This run uses the IHP SG13G2 PDK with a modified .lib file. The gates' delay, capacitance and power values were changed, so the results differ from those of the original IHP SG13G2. The other PDK files (.lef, .gds, wire RC) are unchanged.

`src/rtl/uart_pkg.sv`:
```
// Shared UART definitions: FSM state encoding, default frame format and
// the sTick counter landmarks used by both the receiver and transmitter.
package uart_pkg;

    typedef enum logic [2:0] {
        IDLE,
        START,
        DATA,
        PARITY,
        STOP
    } uart_state_e;

    localparam int unsigned DATA_BITS_DEF = 8;
    localparam int unsigned SB_TICK_DEF   = 16;

    localparam logic [3:0] MID_TICK  = 4'd7;
    localparam logic [3:0] LAST_TICK = 4'd15;

endpackage

```
`src/rtl/uart_rx_sync.sv`:
```
// Two-flop synchronizer for the asynchronous serial line; resets to the
// idle-high level so no false start edge appears out of reset.
module uart_rx_sync (
    input  logic clk,
    input  logic reset,
    input  logic d_i,
    output logic q_o
);

    logic meta_q;
    logic sync_q;

    always_ff @(posedge clk or posedge reset) begin
        if (reset) begin
            meta_q <= 1'b1;
            sync_q <= 1'b1;
        end else begin
            meta_q <= d_i;
            sync_q <= meta_q;
        end
    end

    assign q_o = sync_q;

endmodule

```
`src/rtl/uart_rx_oversampled.sv`:
```
// 16x-oversampled UART receiver (8N1 by default). Define UART_RX_PARITY_EN
// to add an even-parity bit after the data bits and the parityErr output.
module uart_rx_oversampled
    import uart_pkg::*;
#(
    parameter int unsigned DATA_BITS = DATA_BITS_DEF,
    parameter int unsigned SB_TICK   = SB_TICK_DEF
) (
    input  logic                 clk,
    input  logic                 reset,
    input  logic                 sTick,
    input  logic                 rx,
    output logic [DATA_BITS-1:0] dout,
    output logic                 rxDoneTick,
    output logic                 frameErr
`ifdef UART_RX_PARITY_EN
    ,
    output logic                 parityErr
`endif
);

    localparam int unsigned   NW        = (DATA_BITS > 1) ? $clog2(DATA_BITS) : 1;
    localparam logic [NW-1:0] N_LAST    = NW'(DATA_BITS - 1);
    localparam logic [3:0]    STOP_LAST = 4'(SB_TICK - 1);

    logic rxS;

    uart_rx_sync u_sync (
        .clk   (clk),
        .reset (reset),
        .d_i   (rx),
        .q_o   (rxS)
    );

    uart_state_e          state_q, state_d;
    logic [3:0]           s_q, s_d;
    logic [NW-1:0]        n_q, n_d;
    logic [DATA_BITS-1:0] b_q, b_d;
    logic [DATA_BITS-1:0] dout_q, dout_d;
    logic                 done_q, done_d;
    logic                 ferr_q, ferr_d;
    logic                 armed_q, armed_d;
`ifdef UART_RX_PARITY_EN
    logic                 par_q, par_d;
    logic                 perr_q, perr_d;
`endif

    always_comb begin
        state_d = state_q;
        s_d     = s_q;
        n_d     = n_q;
        b_d     = b_q;
        dout_d  = dout_q;
        done_d  = 1'b0;
        ferr_d  = ferr_q;
        armed_d = armed_q;
`ifdef UART_RX_PARITY_EN
        par_d   = par_q;
        perr_d  = perr_q;
`endif
        unique case (state_q)
            // A frame that ended on a low line (break) must see the line
            // return high before another start edge is accepted.
            IDLE: begin
                if (rxS) begin
                    armed_d = 1'b1;
                end else if (armed_q) begin
                    state_d = START;
                    s_d     = '0;
                end
            end
            START: begin
                if (sTick) begin
                    if (s_q == MID_TICK) begin
                        if (!rxS) begin
                            state_d = DATA;
                            s_d     = '0;
                            n_d     = '0;
                        end else begin
                            state_d = IDLE;
                        end
                    end else begin
                        s_d = s_q + 4'd1;
                    end
                end
            end
            DATA: begin
                if (sTick) begin
                    if (s_q == LAST_TICK) begin
                        s_d = '0;
                        b_d = {rxS, b_q[DATA_BITS-1:1]};
                        if (n_q == N_LAST) begin
`ifdef UART_RX_PARITY_EN
                            state_d = PARITY;
`else
                            state_d = STOP;
`endif
                        end else begin
                            n_d = n_q + 1'b1;
                        end
                    end else begin
                        s_d = s_q + 4'd1;
                    end
                end
            end
`ifdef UART_RX_PARITY_EN
            PARITY: begin
                if (sTick) begin
                    if (s_q == LAST_TICK) begin
                        s_d     = '0;
                        par_d   = rxS;
                        state_d = STOP;
                    end else begin
                        s_d = s_q + 4'd1;
                    end
                end
            end
`endif
            STOP: begin
                if (sTick) begin
                    if (s_q == STOP_LAST) begin
                        dout_d  = b_q;
                        ferr_d  = ~rxS;
                        armed_d = rxS;
                        done_d  = 1'b1;
                        state_d = IDLE;
`ifdef UART_RX_PARITY_EN
                        perr_d  = ^{b_q, par_q};
`endif
                    end else begin
                        s_d = s_q + 4'd1;
                    end
                end
            end
            default: state_d = IDLE;
        endcase
    end

    always_ff @(posedge clk or posedge reset) begin
        if (reset) begin
            state_q <= IDLE;
            s_q     <= '0;
            n_q     <= '0;
            b_q     <= '0;
            dout_q  <= '0;
            done_q  <= 1'b0;
            ferr_q  <= 1'b0;
            armed_q <= 1'b1;
`ifdef UART_RX_PARITY_EN
            par_q   <= 1'b0;
            perr_q  <= 1'b0;
`endif
        end else begin
            state_q <= state_d;
            s_q     <= s_d;
            n_q     <= n_d;
            b_q     <= b_d;
            dout_q  <= dout_d;
            done_q  <= done_d;
            ferr_q  <= ferr_d;
            armed_q <= armed_d;
`ifdef UART_RX_PARITY_EN
            par_q   <= par_d;
            perr_q  <= perr_d;
`endif
        end
    end

    assign dout       = dout_q;
    assign rxDoneTick = done_q;
    assign frameErr   = ferr_q;
`ifdef UART_RX_PARITY_EN
    assign parityErr  = perr_q;
`endif

endmodule

```
`config.mk`:
```
export PLATFORM = ihp-sg13g2
export DESIGN_NAME = uart_rx_oversampled
export DESIGN_NICKNAME = d
export VERILOG_FILES = /design/src/rtl/uart_pkg.sv /design/src/rtl/uart_rx_sync.sv /design/src/rtl/uart_rx_oversampled.sv
export SDC_FILE = /design/constraint.sdc
export NUM_CORES = 1
export LEC_CHECK = 0
export BUFFER_PORTS_ARGS = -buffer_cell sg13g2_buf_1
export CORE_ASPECT_RATIO = 1.1
export CORE_MARGIN = 20
export CORE_UTILIZATION = 45
export DETAILED_ROUTE_END_ITERATION = 6
export GPL_TIMING_DRIVEN = 0
export LIB_FILES = /design/modified/sg13g2_stdcell_typ_1p20V_25C.lib
export PLACE_DENSITY = 0.72
export SYNTH_ARGS = -nofsm -noshare
export SYNTH_HDL_FRONTEND = slang
export SYNTH_HIERARCHICAL = 1
export SYNTH_SLANG_ARGS = --single-unit
```
`constraint.sdc`:
```
create_clock -name clk -period 1.2 [get_ports clk]
set_input_delay 0.12 -clock clk [delete_from_list [all_inputs] [get_ports clk]]
set_output_delay 0.12 -clock clk [all_outputs]
set_load 0.01 [all_outputs]
```
`ihp-sg13g2_excerpts/config.mk`:
```
# Excerpt of ihp-sg13g2/config.mk
# The design's config.mk overrides what is set with ?=.
export DONT_USE_CELLS += \
sg13g2_lgcp_1 \
sg13g2_sighold \
sg13g2_slgcp_1 \
sg13g2_dfrbp_2
export IO_PLACER_V ?= Metal2
export IO_PLACER_H ?= Metal3
export MIN_ROUTING_LAYER    ?= Metal2
export MAX_ROUTING_LAYER    ?= Metal5
```
`ihp-sg13g2_excerpts/tech.lef`:
```
# Excerpt of ihp-sg13g2/lef/sg13g2_tech.lef
LAYER Metal1
  TYPE ROUTING ;
  DIRECTION HORIZONTAL ;
  PITCH 0.42 ;
  WIDTH 0.16 ;
END Metal1
LAYER Metal2
  TYPE ROUTING ;
  DIRECTION VERTICAL ;
  PITCH 0.48 ;
  WIDTH 0.20 ;
END Metal2
LAYER Metal3
  TYPE ROUTING ;
  DIRECTION HORIZONTAL ;
  PITCH 0.42 ;
  WIDTH 0.20 ;
END Metal3
LAYER Metal4
  TYPE ROUTING ;
  DIRECTION VERTICAL ;
  PITCH 0.48 ;
  WIDTH 0.20 ;
END Metal4
LAYER Metal5
  TYPE ROUTING ;
  DIRECTION HORIZONTAL ;
  PITCH 0.42 ;
  WIDTH 0.20 ;
END Metal5
# Excerpt of ihp-sg13g2/lef/sg13g2_stdcell.lef
SITE CoreSite
  CLASS CORE ;
  SIZE 0.48 BY 3.78 ;
END CoreSite
```
`ihp-sg13g2_excerpts/setRC.tcl`:
```
# Excerpt of ihp-sg13g2/setRC.tcl
# kohm/um and pF/um, for estimates until the routed wires are extracted.
set_layer_rc -layer Metal2 -resistance 2.53519E-03 -capacitance 1.69121E-04
set_layer_rc -layer Metal3 -resistance 1.54329E-03 -capacitance 1.82832E-04
set_layer_rc -layer Metal4 -resistance 6.31424E-04 -capacitance 1.66454E-04
set_layer_rc -layer Metal5 -resistance 6.84051E-04 -capacitance 8.57431E-05
set_wire_rc -signal -resistance 2.07259E-03 -capacitance 1.73072E-04
set_wire_rc -clock -resistance 2.48603E-03 -capacitance 1.44812E-04
```
`ihp-sg13g2_excerpts/modified/cells.lib`:
```
/* Modified .lib (not the original IHP SG13G2 values) */
/* An excerpt, not the whole library; the values are the modified ones that the flow read. Cells:
   for some kinds of gate, the type with the most total area after synthesis of run 1. Some cells of
   the worst setup path after synthesis of run 1 are included. Some of that path's arcs have their
   delay table, with only the index points near the path's slews and loads. Of an arc's conditions,
   only those that set its delay on the path are kept. Further tables are examples, with their first
   few index points only. Everything else is left out. */
/* /design/modified/sg13g2_stdcell_typ_1p20V_25C.lib (modified) */
library (sg13g2_stdcell_typ_1p20V_25C) {
  delay_model : table_lookup;
  capacitive_load_unit (1,pf);
  leakage_power_unit : "1pW";
  time_unit : "1ns";
  voltage_unit : "1V";
  input_threshold_pct_fall : 50;
  input_threshold_pct_rise : 50;
  nom_voltage : 1.2;
  output_threshold_pct_fall : 50;
  output_threshold_pct_rise : 50;
  slew_lower_threshold_pct_fall : 20;
  slew_lower_threshold_pct_rise : 20;
  slew_upper_threshold_pct_fall : 80;
  slew_upper_threshold_pct_rise : 80;
  power_lut_template (POWER_7x7ds1) {
    variable_1 : input_transition_time;
    variable_2 : total_output_net_capacitance;
  }
  lu_table_template (TIMING_DELAY_7x7ds1) {
    variable_1 : input_net_transition;
    variable_2 : total_output_net_capacitance;
  }
  power_lut_template (passive_POWER_7x1ds1) {
    variable_1 : input_transition_time;
  }
  cell (sg13g2_a21oi_1) {
    area : 9.072;
    cell_leakage_power : 155.689;
    pin (Y) {
      direction : "output";
      function : "!((A1*A2)+B1)";
      timing () {
        related_pin : "A1";
        timing_sense : negative_unate;
        timing_type : combinational;
        cell_rise (TIMING_DELAY_7x7ds1) {
          index_1 ("0.0186, 0.0966");
          index_2 ("0.001, 0.0234");
          values ( \
            "0.0408119, 0.155472", \
            "0.0632036, 0.183711" \
          );
        }
      }
    }
    pin (A1) {
      direction : "input";
      capacitance : 0.00367698;
    }
    pin (A2) {
      direction : "input";
      capacitance : 0.00372038;
    }
    pin (B1) {
      direction : "input";
      capacitance : 0.00351151;
    }
  }
  cell (sg13g2_and2_1) {
    area : 9.072;
    cell_leakage_power : 279.348;
    pin (X) {
      direction : "output";
      function : "(A*B)";
    }
    pin (A) {
      direction : "input";
      capacitance : 0.00282224;
    }
    pin (B) {
      direction : "input";
      capacitance : 0.00281509;
    }
  }
  cell (sg13g2_and3_2) {
    area : 12.7008;
    pin (X) {
      direction : "output";
      function : "(A*B*C)";
      timing () {
        related_pin : "B";
        timing_sense : positive_unate;
        timing_type : combinational;
        cell_rise (TIMING_DELAY_7x7ds1) {
          index_1 ("0.0186, 0.0966");
          index_2 ("0.001, 0.0468");
          values ( \
            "0.0859767, 0.149131", \
            "0.109045, 0.172481" \
          );
        }
      }
    }
    pin (A) {
      direction : "input";
      capacitance : 0.00283545;
    }
    pin (B) {
      direction : "input";
      capacitance : 0.0028016;
    }
    pin (C) {
      direction : "input";
      capacitance : 0.0028059;
    }
  }
  cell (sg13g2_buf_4) {
    area : 14.5152;
    cell_leakage_power : 384.584;
    pin (X) {
      direction : "output";
      function : "A";
      timing () {
        related_pin : "A";
        timing_sense : positive_unate;
        timing_type : combinational;
        cell_rise (TIMING_DELAY_7x7ds1) {
          index_1 ("0.0186, 0.0966, 0.174");
          index_2 ("0.001, 0.0936");
          values ( \
            "0.0425176, 0.0878832", \
            "0.0675372, 0.113612", \
            "0.0852414, 0.1328" \
          );
        }
      }
    }
    pin (A) {
      direction : "input";
      capacitance : 0.00362811;
    }
  }
  cell (sg13g2_dfrbpq_1) {
    area : 48.9888;
    cell_leakage_power : 484.99;
    pin (Q) {
      direction : "output";
      function : "IQ";
      timing () {
        related_pin : "CLK";
        timing_sense : non_unate;
        timing_type : rising_edge;
        cell_fall (TIMING_DELAY_7x7ds1) {
          index_1 ("0.0186, 0.0966");
          index_2 ("0.001, 0.0234, 0.039");
          values ( \
            "0.115714, 0.156838, 0.182798", \
            "0.143921, 0.18514, 0.211202" \
          );
        }
      }
    }
    pin (CLK) {
      direction : "input";
      capacitance : 0.0034898;
      internal_power () {
        rise_power (passive_POWER_7x1ds1) {
          index_1 ("0.0186, 0.0966");
          values ( \
            "0.00684902, 0.00660951" \
          );
        }
      }
    }
    pin (D) {
      direction : "input";
      capacitance : 0.00178872;
    }
    pin (RESET_B) {
      direction : "input";
      capacitance : 0.00640919;
    }
    ff (IQ,IQN) {
      clear : "RESET_B'";
      clocked_on : "CLK";
      next_state : "D";
    }
  }
  cell (sg13g2_inv_1) {
    area : 5.4432;
    cell_leakage_power : 125.376;
    pin (Y) {
      direction : "output";
      function : "!(A)";
      timing () {
        related_pin : "A";
        timing_sense : negative_unate;
        timing_type : combinational;
        cell_rise (TIMING_DELAY_7x7ds1) {
          index_1 ("0.0186, 0.0966");
          index_2 ("0.001, 0.0234, 0.039");
          values ( \
            "0.0133671, 0.055183, 0.0832891", \
            "0.0258917, 0.0827964, 0.112022" \
          );
        }
      }
    }
    pin (A) {
      direction : "input";
      capacitance : 0.00401443;
    }
  }
  cell (sg13g2_mux2_1) {
    area : 18.144;
    cell_leakage_power : 411.386;
    pin (X) {
      direction : "output";
      function : "(!S*A0)+(S*A1)";
      internal_power () {
        related_pin : "S";
        rise_power (POWER_7x7ds1) {
          index_1 ("0.0186, 0.0966");
          index_2 ("0.001, 0.0234");
          values ( \
            "0.00980291, 0.010214", \
            "0.00970426, 0.0100945" \
          );
        }
      }
    }
    pin (A0) {
      direction : "input";
      capacitance : 0.00286397;
    }
    pin (A1) {
      direction : "input";
      capacitance : 0.00297115;
    }
    pin (S) {
      direction : "input";
      capacitance : 0.00520182;
    }
  }
  cell (sg13g2_mux2_2) {
    area : 19.9584;
    pin (X) {
      direction : "output";
      function : "(!S*A0)+(S*A1)";
      timing () {
        related_pin : "A0";
        timing_sense : positive_unate;
        timing_type : combinational;
        cell_fall (TIMING_DELAY_7x7ds1) {
          index_1 ("0.0186, 0.0966");
          index_2 ("0.001, 0.0468");
          values ( \
            "0.11265, 0.197392", \
            "0.144569, 0.229531" \
          );
        }
      }
    }
    pin (A0) {
      direction : "input";
      capacitance : 0.00285524;
    }
    pin (A1) {
      direction : "input";
      capacitance : 0.00296153;
    }
    pin (S) {
      direction : "input";
      capacitance : 0.00519345;
    }
  }
  cell (sg13g2_nand3_1) {
    area : 9.072;
    cell_leakage_power : 109.853;
    pin (Y) {
      direction : "output";
      function : "!(A*B*C)";
      timing () {
        related_pin : "A";
        timing_sense : negative_unate;
        timing_type : combinational;
        cell_rise (TIMING_DELAY_7x7ds1) {
          index_1 ("0.0186, 0.0966");
          index_2 ("0.001, 0.0234");
          values ( \
            "0.0176768, 0.0616772", \
            "0.034013, 0.0913339" \
          );
        }
      }
    }
    pin (A) {
      direction : "input";
      capacitance : 0.00336933;
    }
    pin (B) {
      direction : "input";
      capacitance : 0.0035211;
    }
    pin (C) {
      direction : "input";
      capacitance : 0.00348563;
    }
  }
  cell (sg13g2_nor2_1) {
    area : 7.2576;
    cell_leakage_power : 122.727;
    pin (Y) {
      direction : "output";
      function : "!(A+B)";
      timing () {
        related_pin : "A";
        timing_sense : negative_unate;
        timing_type : combinational;
        cell_rise (TIMING_DELAY_7x7ds1) {
          index_1 ("0.0186, 0.0966, 0.174");
          index_2 ("0.001, 0.0234");
          values ( \
            "0.0331388, 0.136604", \
            "0.0518324, 0.161192", \
            "0.0619897, 0.182645" \
          );
        }
      }
    }
    pin (A) {
      direction : "input";
      capacitance : 0.00425695;
    }
    pin (B) {
      direction : "input";
      capacitance : 0.00408668;
    }
  }
  cell (sg13g2_o21ai_1) {
    area : 9.072;
    cell_leakage_power : 155.767;
    pin (Y) {
      direction : "output";
      function : "!((A1+A2)*B1)";
      timing () {
        related_pin : "B1";
        timing_sense : negative_unate;
        timing_type : combinational;
        when : "(!A1 * A2)";
        cell_rise (TIMING_DELAY_7x7ds1) {
          index_1 ("0.0186, 0.0966");
          index_2 ("0.001, 0.0234");
          values ( \
            "0.0154647, 0.0612792", \
            "0.0294953, 0.086881" \
          );
        }
      }
      internal_power () {
        related_pin : "B1";
        rise_power (POWER_7x7ds1) {
          index_1 ("0.0186, 0.0966");
          index_2 ("0.001, 0.0234");
          values ( \
            "0.00105295, 0.00137225", \
            "0.00095759, 0.0012255" \
          );
        }
      }
    }
    pin (A1) {
      direction : "input";
      capacitance : 0.00438302;
    }
    pin (A2) {
      direction : "input";
      capacitance : 0.00434278;
    }
    pin (B1) {
      direction : "input";
      capacitance : 0.00417252;
    }
  }
  cell (sg13g2_or2_1) {
    area : 9.072;
    cell_leakage_power : 112.597;
    pin (X) {
      direction : "output";
      function : "(A+B)";
      timing () {
        related_pin : "A";
        timing_sense : positive_unate;
        timing_type : combinational;
        cell_rise (TIMING_DELAY_7x7ds1) {
          index_1 ("0.0186, 0.0966");
          index_2 ("0.001, 0.0234");
          values ( \
            "0.03382, 0.0734046", \
            "0.0561182, 0.0960168" \
          );
        }
      }
    }
    pin (A) {
      direction : "input";
      capacitance : 0.00316;
    }
    pin (B) {
      direction : "input";
      capacitance : 0.00294031;
    }
  }
  cell (sg13g2_xor2_1) {
    area : 14.5152;
    cell_leakage_power : 218.084;
    pin (X) {
      direction : "output";
      function : "(A^B)";
      timing () {
        related_pin : "A";
        timing_sense : positive_unate;
        timing_type : combinational;
        when : "!B";
        cell_fall (TIMING_DELAY_7x7ds1) {
          index_1 ("0.0186, 0.0966");
          index_2 ("0.001, 0.0234");
          values ( \
            "0.0666192, 0.113384", \
            "0.0886023, 0.136138" \
          );
        }
      }
    }
    pin (A) {
      direction : "input";
      capacitance : 0.00614744;
    }
    pin (B) {
      direction : "input";
      capacitance : 0.0054951;
    }
  }
}
```
(results with the modified .lib)
After elaboration in Yosys (flattened, before gate mapping). Index checks and enable logic that the tools add are counted.

Logic and storage cells: 78. Register bits: 31. Output and inout port bits: 10.

Add/subtract/negate cells: 2. Mux-type cells: 35. Bitwise operators: 1. Reduce and logical (&&, ||, !) cells: 10. Eq/ne operators: 20.

Operator list (count): 3-bit 2-to-1 mux (15); 4-bit 2-to-1 mux (9); 2-bit != test, second input constant (12); 4-bit case mux with 4 select lines (1); 3-bit case mux with 4 select lines (1); 9-bit AND reduction (1); 8-bit AND reduction (1); 7-bit AND reduction (1); 3-bit == test, second input constant (2); 1-bit 2-to-1 mux (6); 3-bit case mux with 2 select lines (1); 3-bit AND reduction (2); 4-bit by 1-bit adder with 4-bit output, second input constant (1); 4-bit by 3-bit == test with 1-bit output, second input constant (1); 4-bit == test, second input constant (1); 4-bit AND reduction (1); 2-bit nonzero test (2); 4-bit nonzero test (1); 3-bit by 1-bit adder with 3-bit output, second input constant (1); 3-bit by 1-bit == test with 1-bit output, second input constant (1); 3-bit by 2-bit == test with 1-bit output, second input constant (1); 3-bit zero test (1); 3-bit != test, second input constant (1); 2-bit 2-to-1 mux (1); other kinds (3) (3).

Logic depth before layout (Yosys ltp). Gate-level depths: netlist of run 1.

Word-level depth: 5. Depth in mapped cells: 7. Gate-level depth less buffers: 6.

Hierarchy. Netlist of run 1, hierarchy kept.

Modules (own cells, without submodules): uart_rx_oversampled (area an instance 2668.9 um^2, cells an instance 136, instances 1); uart_rx_sync (area an instance 119.8 um^2, cells an instance 5, instances 1).

Worst setup path after synthesis of run 1. OpenSTA, ideal clock, no wires.

Kind: reg2reg. Start point: register state_q[2]. End point: register state_q[2]. Arrival: 0.678 ns. Data required time: 1.109 ns. Period minus slack after synthesis: 0.769 ns. Stages on the path, launching flop included: 6. Setup slack: 0.431 ns. Path through: dfrbpq_1 -> xor2_1 -> mux2_2 -> o21ai_1 -> and3_2 -> mux2_1.

Word-level cells in the longest chain between the ends: 3. Elaborated cells between the ends (all ways): 15.

Ends and longest elaborated chain: from (decl) (RTL line uart_rx_oversampled.sv:35) `uart_state_e state_q, state_d;`; from (signal assigned) (RTL line uart_rx_oversampled.sv:154) `state_q <= state_d;`; 3-bit by 2-bit == test with 1-bit output (tied with other cells) (RTL line uart_rx_oversampled.sv:61) `unique case (state_q)`; 2-bit != test (no line); 9-bit AND reduction (no line).

Parallel ways exist; a longest one is shown, timed or not. A chain may end at the register's enable or synchronous reset.

Worst setup path in the final report of run 1.
Start point: register state_q[0]. End point: register dout_q[5] (netlist: dout[5]).

Word-level cells in the longest chain between the ends: 2.

Ends and longest elaborated chain: 3-bit == test (RTL line uart_rx_oversampled.sv:61); 3-bit AND reduction (no line); to (signal assigned) (RTL line uart_rx_oversampled.sv:158) `dout_q <= dout_d;`; to (decl) (RTL line uart_rx_oversampled.sv:39) `logic [DATA_BITS-1:0] dout_q, dout_d;`.

Every way passes these cells.

Cells and area after synthesis of run 1, for the excerpt's cell types.
Instances and area: dfrbpq_1 (count 31, area of all instances 1518.7 um^2); mux2_1 (count 20, area of all instances 362.9 um^2); o21ai_1 (count 11, area of all instances 99.8 um^2); nand3_1 (count 9, area of all instances 81.6 um^2); buf_4 (count 5, area of all instances 72.6 um^2); nor2_1 (count 8, area of all instances 58.1 um^2); inv_1 (count 7, area of all instances 38.1 um^2); a21oi_1 (count 4, area of all instances 36.3 um^2); and2_1 (count 4, area of all instances 36.3 um^2); mux2_2 (count 1, area of all instances 20.0 um^2); or2_1 (count 2, area of all instances 18.1 um^2); xor2_1 (count 1, area of all instances 14.5 um^2); and3_2 (count 1, area of all instances 12.7 um^2); types not in the excerpt (18) (count 37, area of all instances 419.1 um^2); total (count 141, area of all instances 2788.7 um^2).

Slew, load and delay along the worst setup path after synthesis of run 1. OpenSTA, ideal clock, no wires.

Kind: reg2reg. Launch clock arrival: 0.0000 ns.

Arcs: dfrbpq_1 (arc CLK->Q, transitions rise->fall, input slew 0.0000 ns, load 0.0215 pF, cell delay 0.1466 ns); xor2_1 (arc A->X, transitions fall->fall, input slew 0.0549 ns, load 0.0097 pF, cell delay 0.0952 ns); mux2_2 (arc A0->X, transitions fall->fall, input slew 0.0617 ns, load 0.0143 pF, cell delay 0.1549 ns); o21ai_1 (arc B1->Y, transitions fall->rise, input slew 0.0516 ns, load 0.0028 pF, cell delay 0.0256 ns); and3_2 (arc B->X, transitions rise->rise, input slew 0.0392 ns, load 0.0151 pF, cell delay 0.1115 ns); mux2_1 (arc S->X, transitions rise->fall, input slew 0.0406 ns, load 0.0018 pF, cell delay 0.1444 ns).

Arrival: 0.6781 ns. Data required time: 1.1088 ns. Setup slack: 0.4307 ns.

(results with the modified .lib)
==> results of run 1 <==
-- final timing paths --
path,from,to,slack [ps],cells after the start
worst max register to register,state_q[0]$_DFFE_PP0P_,dout[5]$_DFFE_PP0P_,220,8
worst min-delay path,rx,u_sync/meta_q$_DFF_PP1_,70,2
max in group asynchronous,reset,dout[0]$_DFFE_PP0P_,690,5
worst max-delay path,state_q[0]$_DFFE_PP0P_,dout[5]$_DFFE_PP0P_,220,8
min in group asynchronous,reset,u_sync/meta_q$_DFF_PP1_,140,2
worst min register to register,u_sync/meta_q$_DFF_PP1_,u_sync/q_o$_DFF_PP1_,150,0
-- area by class of cell --
| cell class | instances | share of cell area |
|---|---|---|
| Inverter | 10 | 0.0193 |
| Multi-Input combinational cell | 93 | 0.352 |
| Clock buffer | 10 | 0.0468 |
| Timing Repair Buffer | 23 | 0.0538 |
| Buffer | 7 | 0.0386 |
| Sequential cell | 31 | 0.490 |
-- per-stage QoR --
step | cells | util | worst slack [ps] | instance area, µm²
5_1_grt | 174 | 0.522 | 165 | 3100
3_5_place_dp | 164 | 0.497 | 237 | 2960
6_report | 174 | 0.522 | 223 | 3100
3_3_place_gp | 154 | 0.485 | 373 | 2880
2_1_floorplan | 141 | - | 431 | 2790
4_1_cts | 174 | 0.522 | 222 | 3100
-- registers in the layout, indices dropped and copies added, names as in the netlist, 3 cells and up --
register and flops:
dout 8, s_q 4, state_q 3, b_q 8, n_q 3
-- worst reg2reg max path, stage by stage, from the launching register on --
cell and delay, ps:
dfrbpq_1 140, buf_8 50, buf_4 40, buf_1 90
nor2_1 90, nand4_1 140, buf_4 70, buf_1 110
mux2_1 160
-- per-layer routing --
| layer | global-route usage | part of all wire | up-vias |
|---|---|---|---|
| Metal5 | 0 | 0 | - |
| Metal3 | 0.0722 | 0.43 | 27 |
| Metal2 | 0.116 | 0.54 | 486 |
| Metal1 | - | - | 581 |
| Metal4 | 0 | 0.030 | 0 |
-- cell usage after synthesis, drive strengths merged, types with 2 or more instances --
cell / count
dfrbpq: 31
and2: 4
nor2: 9
a21oi: 5
and3: 2
and4: 2
inv: 10
nor2b: 3
or2: 2
nand3: 9
nor4: 3
nand3b: 2
nand2: 10
nand4: 3
buf: 7
mux2: 21
nor3: 3
o21ai: 11
-- report_power, final --
group / internal, µW / switching [µW] / total (µW)
Sequential: 1010 / 111 / 1120
Clock: 186 / 266 / 452
Combinational: 234 / 281 / 515
-- layout by cell type, fill, tap and decap left out, types with 3 or more instances in the layout --
| master | Yosys | final |
|---|---|---|
| dfrbpq_1 | 31 | 31 |
| o21ai_1 | 11 | 11 |
| nor2b_1 | 3 | 3 |
| mux2_1 | 20 | 20 |
| inv_2 | 3 | 3 |
| buf_4 | 5 | 15 |
| nor2_1 | 8 | 8 |
| nand2_1 | 9 | 9 |
| nand4_1 | 3 | 3 |
| and2_1 | 4 | 4 |
| a21oi_1 | 4 | 4 |
| buf_1 | 0 | 23 |
| nand3_1 | 9 | 9 |
| nor3_1 | 3 | 3 |
| inv_1 | 7 | 7 |
-- cell families after synthesis --
logic type | after synthesis
AO/OA/AOI/OAI | 18
flip-flops | 31
XOR/XNOR | 1
AND/OR/NAND/NOR | 53
multiplexers | 21
buffers and inverters | 17
==> reports/qor.log, run 1 <==
[run_status] outcome completed
[timing] share of the clock period used by the worst path after layout 0.814
[place] port bufs 13
[yosys] total number of yosys warnings 4
[yosys] Post-Synthesis Cell Area 2790 µm²
[critical_path] Largest stage delay, worst path 160 ps
[detailed_routing] Wirelength per Cell 24.5 µm
[critical_path] critical path launch point type flop
[timing] number of max-fanout violations in the final report 0
[detailed_routing] total Metal4 wirelength after detailed routing 129 µm
[timing] transition time at the pin with the least slew margin 205 ps
[power_and_ir_drop] highest ir drop seen on vdd 3660 µV
[clock_network] TritonCTS clock tree built
[grt] largest net degree at the start of global routing 9
[clock_network] number of buffers created by CTS 9
[cells_and_area] fill count 333
[detailed_routing] number of remaining DRC errors 0
[detailed_routing] final antenna-violating net count 0
[yosys] simple-gate portion of the synthesized area 0.185
[yosys] post-synthesis net count 145
[timing] final total negative setup slack 0 ps
[yosys] count of state elements after synthesis 31
[critical_path] Crit Path Class reg2reg
[timing] Max Transition Viols Final 0
[yosys] fraction of the mapped netlist area in compound gates 0.0631
[grt] via count of the first global-routing pass 1154
[power_and_ir_drop] P per Cell Area 675 nW/µm²
[floorplanning] area of the core region 5940 µm²
[place] Final HPWL DP 3260 µm
[floorplanning] tap cell instance count 0
[detailed_routing] post-route Metal2 wirelength 2320 µm
[yosys] synthesized instance count 141
[floorplanning] initial standard-cell utilization of the core 0.469
[grt] total global routing track utilization 0.0462
[cells_and_area] number of nets in the layout 179
[yosys] Synth Flop Type dfrbpq_1
[floorplanning] number of placement rows 21
[grt] antenna violations before repair 0
[detailed_routing] routed wl Metal3 1820 µm
[yosys] share of the synthesized netlist area taken by xor and xnor gates 0.00521
[cells_and_area] share of cells above drive strength 1 0.167
[clock_network] H-tree depth 3
[critical_path] highest-delay cell along the critical path mux2_1
[clock_network] # clock sinks 31
[cells_and_area] growth of design area from synthesis to finish 11.2%
[timing] final setup vio count 0
[grt] GRT overflow 0
[yosys] proportion of synthesized area in mux cells 0.137
[timing] maximum operating frequency 1020 MHz
[yosys] synthesized area divided by synthesized cell count 19.8 µm²
[cells_and_area] FF+latch area 1520 µm²
[clock_network] Skew-Pair Late Insertion Delay 130 ps
[yosys] share of Yosys cell area claimed by the top area cell type 0.545
[detailed_routing] overall via count from detail_route 1094
[timing] final worst hold slack 72.2 ps
[critical_path] Critical Path AT 1010 ps
[critical_path] required arrival time at the worst endpoint 1230 ps
[cells_and_area] area of the multi-input gates 1090 µm²
[floorplanning] number of top-level pins 14
[clock_network] master cell of the clock root buffer buf_4
[grt] first-pass GRT wire length 6900 µm
[critical_path] largest fanout on the critical path 8
[cells_and_area] antenna diode count 0
[clock_network] post-CTS repair timing setup buffer count 0
[detailed_routing] DRT Pass-1 Iters 4
[yosys] largest family of logic cells by synthesized area simple AND/OR/NAND/NOR gates
[floorplanning] die span in y 123 µm
[detailed_routing] DRT iter0 DRCs 55
[timing] final worst clock skew 4.81 ps
[clock_network] clock-pin slew on the worst setup and hold paths 20 ps
[clock_network] hold_buf cts 0
[critical_path] crit path cell chain buf_8 -> buf_4 -> buf_1 -> nor2_1 -> nand4_1 -> buf_4 -> buf_1 -> mux2_1
[detailed_routing] routed wire length 4270 µm
[critical_path] Largest delay share family, worst path buffers and inverters
[place] routability cong. 0.473
[critical_path] Critical Path Sink Type flop
[job] number of maximum-capacitance constraint violations 0
[yosys] sequential-to-total area share from yosys stat 0.545
[clock_network] CTS max path bufs 2
[worst_hold_path] path type of the worst min-delay path in2reg
[clock_network] # resized after CTS 0
[power_and_ir_drop] PnR Total Power 2090 µW
[timing] Rel. slew slack 0.918
[floorplanning] Die Outline Area 14100 µm²
[yosys] Yosys cell types 31
[timing] unrepaired setup endpoints after global routing no
[timing] Hold Violations, Final 0
[power_and_ir_drop] leakage power summed over all cells 0.300 µW
[yosys] cells taking the most area after synthesis dfrbpq_1, mux2_1, o21ai_1
[floorplanning] width of the die 115 µm
[yosys] cell taking the most area after synthesis dfrbpq_1
[timing] fin crit period 977 ps
[detailed_routing] post-DR vias/cell 6.29
[critical_path] Buf+Inv Stages, Crit Path 5
No activity file was read; power rests on OpenSTA's default activity.
==> run 2: changes to the inputs <==
--- a/config.mk
+++ b/config.mk
@@ -5,6 +5,7 @@
 export SDC_FILE = /design/constraint.sdc
 export NUM_CORES = 1
 export LEC_CHECK = 0
+export ABC_AREA = 1
 export BUFFER_PORTS_ARGS = -buffer_cell sg13g2_buf_1
 export CORE_ASPECT_RATIO = 1.1
 export CORE_MARGIN = 20
@@ -12,7 +13,7 @@
 export DETAILED_ROUTE_END_ITERATION = 6
 export GPL_TIMING_DRIVEN = 0
 export LIB_FILES = /design/modified/sg13g2_stdcell_typ_1p20V_25C.lib
-export PLACE_DENSITY = 0.72
+export PLACE_DENSITY = 0.74
 export SYNTH_ARGS = -nofsm -noshare
 export SYNTH_HDL_FRONTEND = slang
 export SYNTH_HIERARCHICAL = 1
==> constraint.sdc (replaced) <==
create_clock -name clk -period 0.85 [get_ports clk]
set_input_delay 0.085 -clock clk [delete_from_list [all_inputs] [get_ports clk]]
set_output_delay 0.085 -clock clk [all_outputs]
set_load 0.01 [all_outputs]
(results with the modified .lib)
==> run 2 against run 1 <==
  * Clock power increased by 38%
  * Area after synthesis decreased by 1.8%
  * Sequential power increased by 36%
  * Critical endpoint is now state_q[1]$_DFFE_PP0P_
  * Combinational power increased by 74%
  * Clock-buffer cell count unchanged
  * Design area increased by 0.29%
  * Sequential share of layout area increased by 0.091 points
  * Die area decreased by 1.2%
==> reports/qor.log, run 2 <==
[run_status] outcome completed
[power_and_ir_drop] P per Cell Area 977 nW/µm² [+45%]
[timing] number of max-fanout violations in the final report 0 [unchanged]
[job] number of maximum-capacitance constraint violations 0 [unchanged]
[cells_and_area] commonest cells after routing, fill and taps aside nand2_1, o21ai_1, dfrbpq_1, inv_1, buf_1
[detailed_routing] DRT iter0 DRCs 67 [+22%]
[floorplanning] Die Outline Area 13900 µm² [-1.2%]
[yosys] Yosys cell types 19 [-39%]
[grt] first-pass GRT wire length 7210 µm [+4.5%]
[timing] maximum operating frequency 1260 MHz [+24%]
[detailed_routing] overall via count from detail_route 1258 [+15%]
[clock_network] # clock sinks 31 [unchanged]
[yosys] simple-gate portion of the synthesized area 0.261 [+0.0755]
[critical_path] RR Startpoint s_q[1]$_DFFE_PP0P_
[yosys] sequential-to-total area share from yosys stat 0.554 [+0.00973]
[clock_network] Skew-Pair Late Insertion Delay 120 ps [about the same]
[timing] final total negative setup slack 0 ps [unchanged]
[critical_path] Critical Path AT 830 ps [-180 ps]
[yosys] largest family of logic cells by synthesized area simple AND/OR/NAND/NOR gates
[critical_path] launching instance or port of the critical path s_q[1]$_DFFE_PP0P_
[detailed_routing] routed wire length 4330 µm [+1.6%]
[clock_network] clock-pin slew on the worst setup and hold paths 20 ps [about the same]
[critical_path] crit path cell chain nand3_1 -> nor2_2 -> buf_1 -> inv_1 -> nand2_1 -> nand3_1 -> o21ai_1 -> nand2_1
[place] port bufs 13 [unchanged]
[floorplanning] area of the core region 5590 µm² [-6.0%]
[critical_path] largest fanout on the critical path 6 [-2]
[timing] final setup vio count 0 [unchanged]
[critical_path] Largest delay share family, worst path simple AND/OR/NAND/NOR gates
[yosys] total number of yosys warnings 4 [unchanged]
[clock_network] CTS max path bufs 2 [unchanged]
[critical_path] Critical Path Sink Type flop
[critical_path] Buf+Inv Stages, Crit Path 2 [-3]
[detailed_routing] post-route Metal2 wirelength 2360 µm [+1.7%]
[power_and_ir_drop] P_int 1880 µW [+31%]
[yosys] most frequent cell after synthesis nand2_1
[yosys] share of Yosys cell area claimed by the top area cell type 0.554 [+0.00973]
[yosys] count of state elements after synthesis 31 [unchanged]
[clock_network] H-tree depth 3 [unchanged]
[timing] unrepaired setup endpoints after global routing no
[worst_hold_path] hold path start rx
[critical_path] required arrival time at the worst endpoint 880 ps [-350 ps]
[timing] final worst clock skew 2.36 ps [-2.45 ps]
[cells_and_area] share of cells above drive strength 1 0.181 [+0.0147]
[floorplanning] tap cell instance count 0 [unchanged]
[grt] antenna violations before repair 0 [unchanged]
[power_and_ir_drop] sw frac 0.381 [+0.0669]
[detailed_routing] post-DR vias/cell 5.85 [-6.9%]
[grt] total global routing track utilization 0.0479 [+0.00171]
[timing] Rel. slew slack 0.933 [+0.0145]
[yosys] proportion of synthesized area in mux cells 0 [-0.137]
[power_and_ir_drop] fraction of power consumed by sequential logic 0.499 [-0.039]
[critical_path] highest-delay cell along the critical path dfrbpq_2
[detailed_routing] final antenna-violating net count 0 [unchanged]
[critical_path] Crit Path Class reg2reg
[yosys] post-synthesis net count 184 [+27%]
[yosys] cell taking the most area after synthesis dfrbpq_1
[cells_and_area] Core Util, Final 0.556 [+0.0348]
[cells_and_area] antenna diode count 0 [unchanged]
[place] Final HPWL DP 3150 µm [-3.3%]
[cells_and_area] number of nets in the layout 220 [+23%]
[detailed_routing] Wirelength per Cell 20.1 µm [-18%]
[critical_path] critical path launch point type flop
[yosys] Post-Synthesis Cell Area 2740 µm² [-1.8%]
[detailed_routing] total Metal4 wirelength after detailed routing 162 µm [+26%]
[timing] Hold Violations, Final 0 [unchanged]
[clock_network] TritonCTS clock tree built
[floorplanning] width of the die 114 µm [-0.58%]
[floorplanning] die span in y 122 µm [-0.60%]
[yosys] Synth Flop Type dfrbpq_1
[floorplanning] number of top-level pins 14 [unchanged]
[grt] largest net degree at the start of global routing 9 [unchanged]
[yosys] cells taking the most area after synthesis dfrbpq_1, nand2_1, o21ai_1
[critical_path] Largest stage delay, worst path 160 ps [about the same]
[floorplanning] initial standard-cell utilization of the core 0.490 [+0.0211]
[timing] transition time at the pin with the least slew margin 169 ps [-36.2 ps]
[detailed_routing] number of remaining DRC errors 0 [unchanged]
[yosys] Post-synth top cells nand2_1, dfrbpq_1, o21ai_1
[yosys] share of the synthesized netlist area taken by xor and xnor gates 0 [-0.00521]
[clock_network] number of buffers created by CTS 9 [unchanged]
[cells_and_area] most common cell after layout, fill and taps aside nand2_1
[cells_and_area] growth of design area from synthesis to finish 13.5%
[power_and_ir_drop] leakage power summed over all cells 0.253 µW [-16%]
[place] routability cong. 0.484 [+2.2%]
[yosys] synthesized instance count 180 [+28%]
[floorplanning] number of placement rows 20 [-4.8%]
[power_and_ir_drop] share of power burned in the clock network 0.206 [-0.010]
[clock_network] master cell of the clock root buffer buf_4
[timing] fin crit period 791 ps [-186 ps]
[power_and_ir_drop] highest ir drop seen on vdd 8970 µV [+150%]
[worst_hold_path] path type of the worst min-delay path in2reg
[grt] via count of the first global-routing pass 1250 [+8.3%]
[yosys] synthesized area divided by synthesized cell count 15.2 µm² [-23%]
[power_and_ir_drop] portion of total power attributed to combinational logic 0.295 [+0.049]
[timing] Max Transition Viols Final 0 [unchanged]
[power_and_ir_drop] net switching power of the design 1160 µW [+76%]
[grt] GRT overflow 0 [unchanged]
[detailed_routing] routed wl Metal3 1810 µm [-0.39%]
[detailed_routing] DRT Pass-1 Iters 4 [unchanged]
[yosys] fraction of the mapped netlist area in compound gates 0.104 [+0.0409]
[timing] share of the clock period used by the worst path after layout 0.931 [+0.117]
## run 2: stage by stage
stage               std cells  setup slack, ps  power, µW  hold WS (ps)  cell area, µm²
CTS                       214             12.7       2990          32.2            3070
global route              215            0.689       3240          27.4            3110
detailed placement        201            -84.7       2320           140            2890
floorplan                 180              140       2150           119            2740
global placement          193             45.2       2300           139            2830
finish                    215             58.8       3040          37.3            3110
## run 2: worst reg2reg max path, stage delays in order, from the launching register on
cell	delay [ps]
dfrbpq_2	160
nand3_1	100
nor2_2	70
buf_1	70
inv_1	20
nand2_1	20
nand3_1	140
o21ai_1	80
nand2_1	40
## run 2: timing repair
item | 4_1_cts | 5_1_grt
gates resized for setup | 3 | 7
hold buffers | 0 | 0
pin swaps | 3 | 2
setup buffers | 3 | 1
endpoints found under the setup margin | 13 | 22
## run 2: kinds of logic after synthesis
group,after synthesis
and+or+nand+nor,85
buffers and inverters,33
DFF,31
AOI/OAI and AO/OA,31
## run 2: metal layers
metal	global-route usage	part of all wire	vias to the layer above
Metal3	0.0783	0.42	38
Metal2	0.117	0.54	551
Metal5	0	0	-
Metal1	-	-	669
Metal4	0.00105	0.037	0
## run 2: path summary, 6_finish.rpt
path	cells past startpoint	slack [ps]	endpoint
worst min-delay path	2	40	u_sync/meta_q$_DFF_PP1_
worst min register to register	0	140	u_sync/q_o$_DFF_PP1_
worst max-delay path	8	60	state_q[1]$_DFFE_PP0P_
worst max register to register	8	60	state_q[1]$_DFFE_PP0P_
max in group asynchronous	4	410	dout[3]$_DFFE_PP0P_
min in group asynchronous	2	110	u_sync/q_o$_DFF_PP1_
## run 2: power groups by stage
stage / registers, µW / clock network, µW / logic, µW
after floorplan: 1480 / 0 / 670
after global placement: 1510 / 0 / 792
after detailed placement: 1510 / 0 / 808
after CTS: 1510 / 652 / 827
after global routing: 1530 / 704 / 1000
final: 1520 / 626 / 897
## run 2: area by class of cell
cell class | instances | area, µm²
flip-flops and latches | 31 | 1530
clock buffers | 10 | 145
inverters | 29 | 174
plain buffers | 4 | 47.2
multi-input cells | 116 | 1010
repair buffers | 25 | 210
fillers | 320 | 2480
==> run 3: changes to the inputs <==
--- a/config.mk
+++ b/config.mk
@@ -14,6 +14,7 @@
 export GPL_TIMING_DRIVEN = 0
 export LIB_FILES = /design/modified/sg13g2_stdcell_typ_1p20V_25C.lib
 export PLACE_DENSITY = 0.74
+export RECOVER_POWER = 25
 export SYNTH_ARGS = -nofsm -noshare
 export SYNTH_HDL_FRONTEND = slang
 export SYNTH_HIERARCHICAL = 1
(results with the modified .lib)
==> run 3 against run 2 <==
  * Non-clock buffer count unchanged
  * Core utilization about the same
  * Clock-buffer cell count unchanged
  * Highest routed layer unchanged
  * Clock skew unchanged
  * Design area about the same
  * Die area unchanged
  * Worst setup slack unchanged
  * Via count unchanged
  * Power about the same
  * Maximum frequency unchanged
  * Hold slack unchanged
==> reports/qor.log, run 3 (same netlist as run 2, synthesis figures left out) <==
[run_status] outcome completed
[cells_and_area] antenna diode count 0 [unchanged]
[grt] Metal3 global-route usage 0.0783 [unchanged]
[floorplanning] die span in y 122 µm [unchanged]
[clock_network] TritonCTS clock tree built
[timing] unrepaired setup endpoints after global routing no
[cells_and_area] number of cells in the finished layout apart from fillers 215 [unchanged]
[detailed_routing] number of remaining DRC errors 0 [unchanged]
[clock_network] Skew-Pair Late Insertion Delay 120 ps [about the same]
[grt] Most Used Layer, Global Route Metal2
[job] number of maximum-capacitance constraint violations 0 [unchanged]
[cells_and_area] Core Util, Final 0.556 [about the same]
[clock_network] H-tree depth 3 [unchanged]
[cells_and_area] FF+latch area 1530 µm² [unchanged]
[timing] Max Transition Viols Final 0 [unchanged]
[place] Placed Cells incl. Taps 201 [unchanged]
[grt] GRT overflow 0 [unchanged]
[cells_and_area] share of cells above drive strength 1 0.177 [-0.00465]
[detailed_routing] routed wire length 4330 µm [unchanged]
[timing] final worst clock skew 2.36 ps [unchanged]
[grt] total global routing track utilization 0.0479 [unchanged]
[cells_and_area] commonest cells after routing, fill and taps aside nand2_1, o21ai_1, dfrbpq_1, inv_1, buf_1
[place] port bufs 13 [unchanged]
[detailed_routing] post-DR vias/cell 5.85 [unchanged]
[critical_path] critical path launch point type flop
[grt] first-pass GRT wire length 7210 µm [unchanged]
[critical_path] worst r2r path cells 8 [unchanged]
[place] Final HPWL DP 3150 µm [unchanged]
[timing] share of the clock period used by the worst path after layout 0.931 [unchanged]
[floorplanning] number of placement rows 20 [unchanged]
[grt] Metal2 capacity usage during global routing 0.117 [unchanged]
[critical_path] Crit Path Class reg2reg
[place] routability cong. 0.484 [unchanged]
[detailed_routing] Wirelength per Cell 20.1 µm [unchanged]
[cells_and_area] area of the multi-input gates 1010 µm² [unchanged]
[cells_and_area] most common cell after layout, fill and taps aside nand2_1
[timing] Hold Violations, Final 0 [unchanged]
[detailed_routing] DRT iter0 DRCs 67 [unchanged]
[grt] via count of the first global-routing pass 1250 [unchanged]
[cells_and_area] fill count 321 [+0.31%]
[timing] Rel. slew slack 0.933 [unchanged]
[place] placed cell areas 2890 µm² [unchanged]
[critical_path] Critical Path AT 830 ps [about the same]
[critical_path] Critical Path Sink Type flop
[detailed_routing] overall via count from detail_route 1258 [unchanged]
[detailed_routing] DRT Pass-1 Iters 4 [unchanged]
[timing] maximum operating frequency 1260 MHz [unchanged]
[power_and_ir_drop] leakage power summed over all cells 0.253 µW [about the same]
[floorplanning] initial standard-cell utilization of the core 0.490 [unchanged]
[floorplanning] area of the core region 5590 µm² [unchanged]
[floorplanning] tap cell instance count 0 [unchanged]
[detailed_routing] final antenna-violating net count 0 [unchanged]
[cells_and_area] post-route cell area 3110 µm² [about the same]
[power_and_ir_drop] P per Cell Area 978 nW/µm² [about the same]
[clock_network] CTS max path bufs 2 [unchanged]
[grt] antenna violations before repair 0 [unchanged]
[timing] final setup vio count 0 [unchanged]
[clock_network] # clock sinks 31 [unchanged]
[clock_network] master cell of the clock root buffer buf_4
[timing] number of max-fanout violations in the final report 0 [unchanged]
[floorplanning] Die Outline Area 13900 µm² [unchanged]
[timing] fin crit period 791 ps [unchanged]
[critical_path] required arrival time at the worst endpoint 880 ps [about the same]
[floorplanning] number of top-level pins 14 [unchanged]
[floorplanning] width of the die 114 µm [unchanged]
[power_and_ir_drop] highest ir drop seen on vdd 8970 µV [unchanged]
[grt] largest net degree at the start of global routing 9 [unchanged]
[clock_network] clock-pin slew on the worst setup and hold paths 20 ps [about the same]
[grt] routing usage on Metal4 0.00105 [unchanged]
[timing] final total negative setup slack 0 ps [unchanged]
[cells_and_area] number of nets in the layout 220 [unchanged]
[worst_hold_path] path type of the worst min-delay path in2reg
[cells_and_area] growth of design area from synthesis to finish 13.4% [about the same]
[critical_path] largest fanout on the critical path 6 [unchanged]
[timing] transition time at the pin with the least slew margin 169 ps [-0.000715 ps]
[clock_network] number of buffers created by CTS 9 [unchanged]
[worst_hold_path] Cells on Worst Hold Path 2 [unchanged]
[run 3: what timing repair did]
item | CTS | global route
endpoints found under the setup margin | 13 | 22
hold buffers | 0 | 0
hold endpoints to repair | 0 | 0
pin swaps | 3 | 2
gates resized for setup | 3 | 7
setup buffers | 3 | 1
gates cloned | 0 | 0
[run 3: worst paths after layout]
check | start | end | slack [ps]
max | s_q[1]$_DFFE_PP0P_ | state_q[1]$_DFFE_PP0P_ | 60
min | rx | u_sync/meta_q$_DFF_PP1_ | 40
max reg2reg | s_q[1]$_DFFE_PP0P_ | state_q[1]$_DFFE_PP0P_ | 60
min reg2reg | u_sync/meta_q$_DFF_PP1_ | u_sync/q_o$_DFF_PP1_ | 140
max in group asynchronous | reset | dout[3]$_DFFE_PP0P_ | 420
min in group asynchronous | reset | u_sync/q_o$_DFF_PP1_ | 120
[run 3: worst max-delay path: stages, from the launching register on]
cell	delay, ps
dfrbpq_2	160
nand3_1	100
nor2_2	70
buf_1	70
inv_1	20
nand2_1	20
nand3_1	140
o21ai_1	80
nand2_1	40
[run 3: metrics by stage]
step                      total power (µW)  hold slack (ps)  worst slack [ps]
after CTS                             2990             32.2              12.7
after global routing                  3240             27.4             0.689
after floorplan                       2150              119               140
after detailed placement              2320              140             -84.7
after global placement                2300              139              45.2
final                                 3040             37.3              58.8
[run 3: power breakdown]
group          switching (µW)  internal [µW]
Sequential                145           1370
Clock                     363            263
Combinational             650            246
Total                    1160           1880
[run 3: cell type report]
class                      instances  share of cell area
sequential                        31               0.491
multi-input combinational        116               0.324
timing repair buffer              25              0.0677
inverter                          29              0.0555
clock buffer                      10              0.0467
buffer                             4              0.0152
[run 3: routing by layer]
metal,routed length [µm],up-vias
Metal5,0,-
Metal4,162,0
Metal3,1810,38
Metal2,2360,551
Metal1,-,669
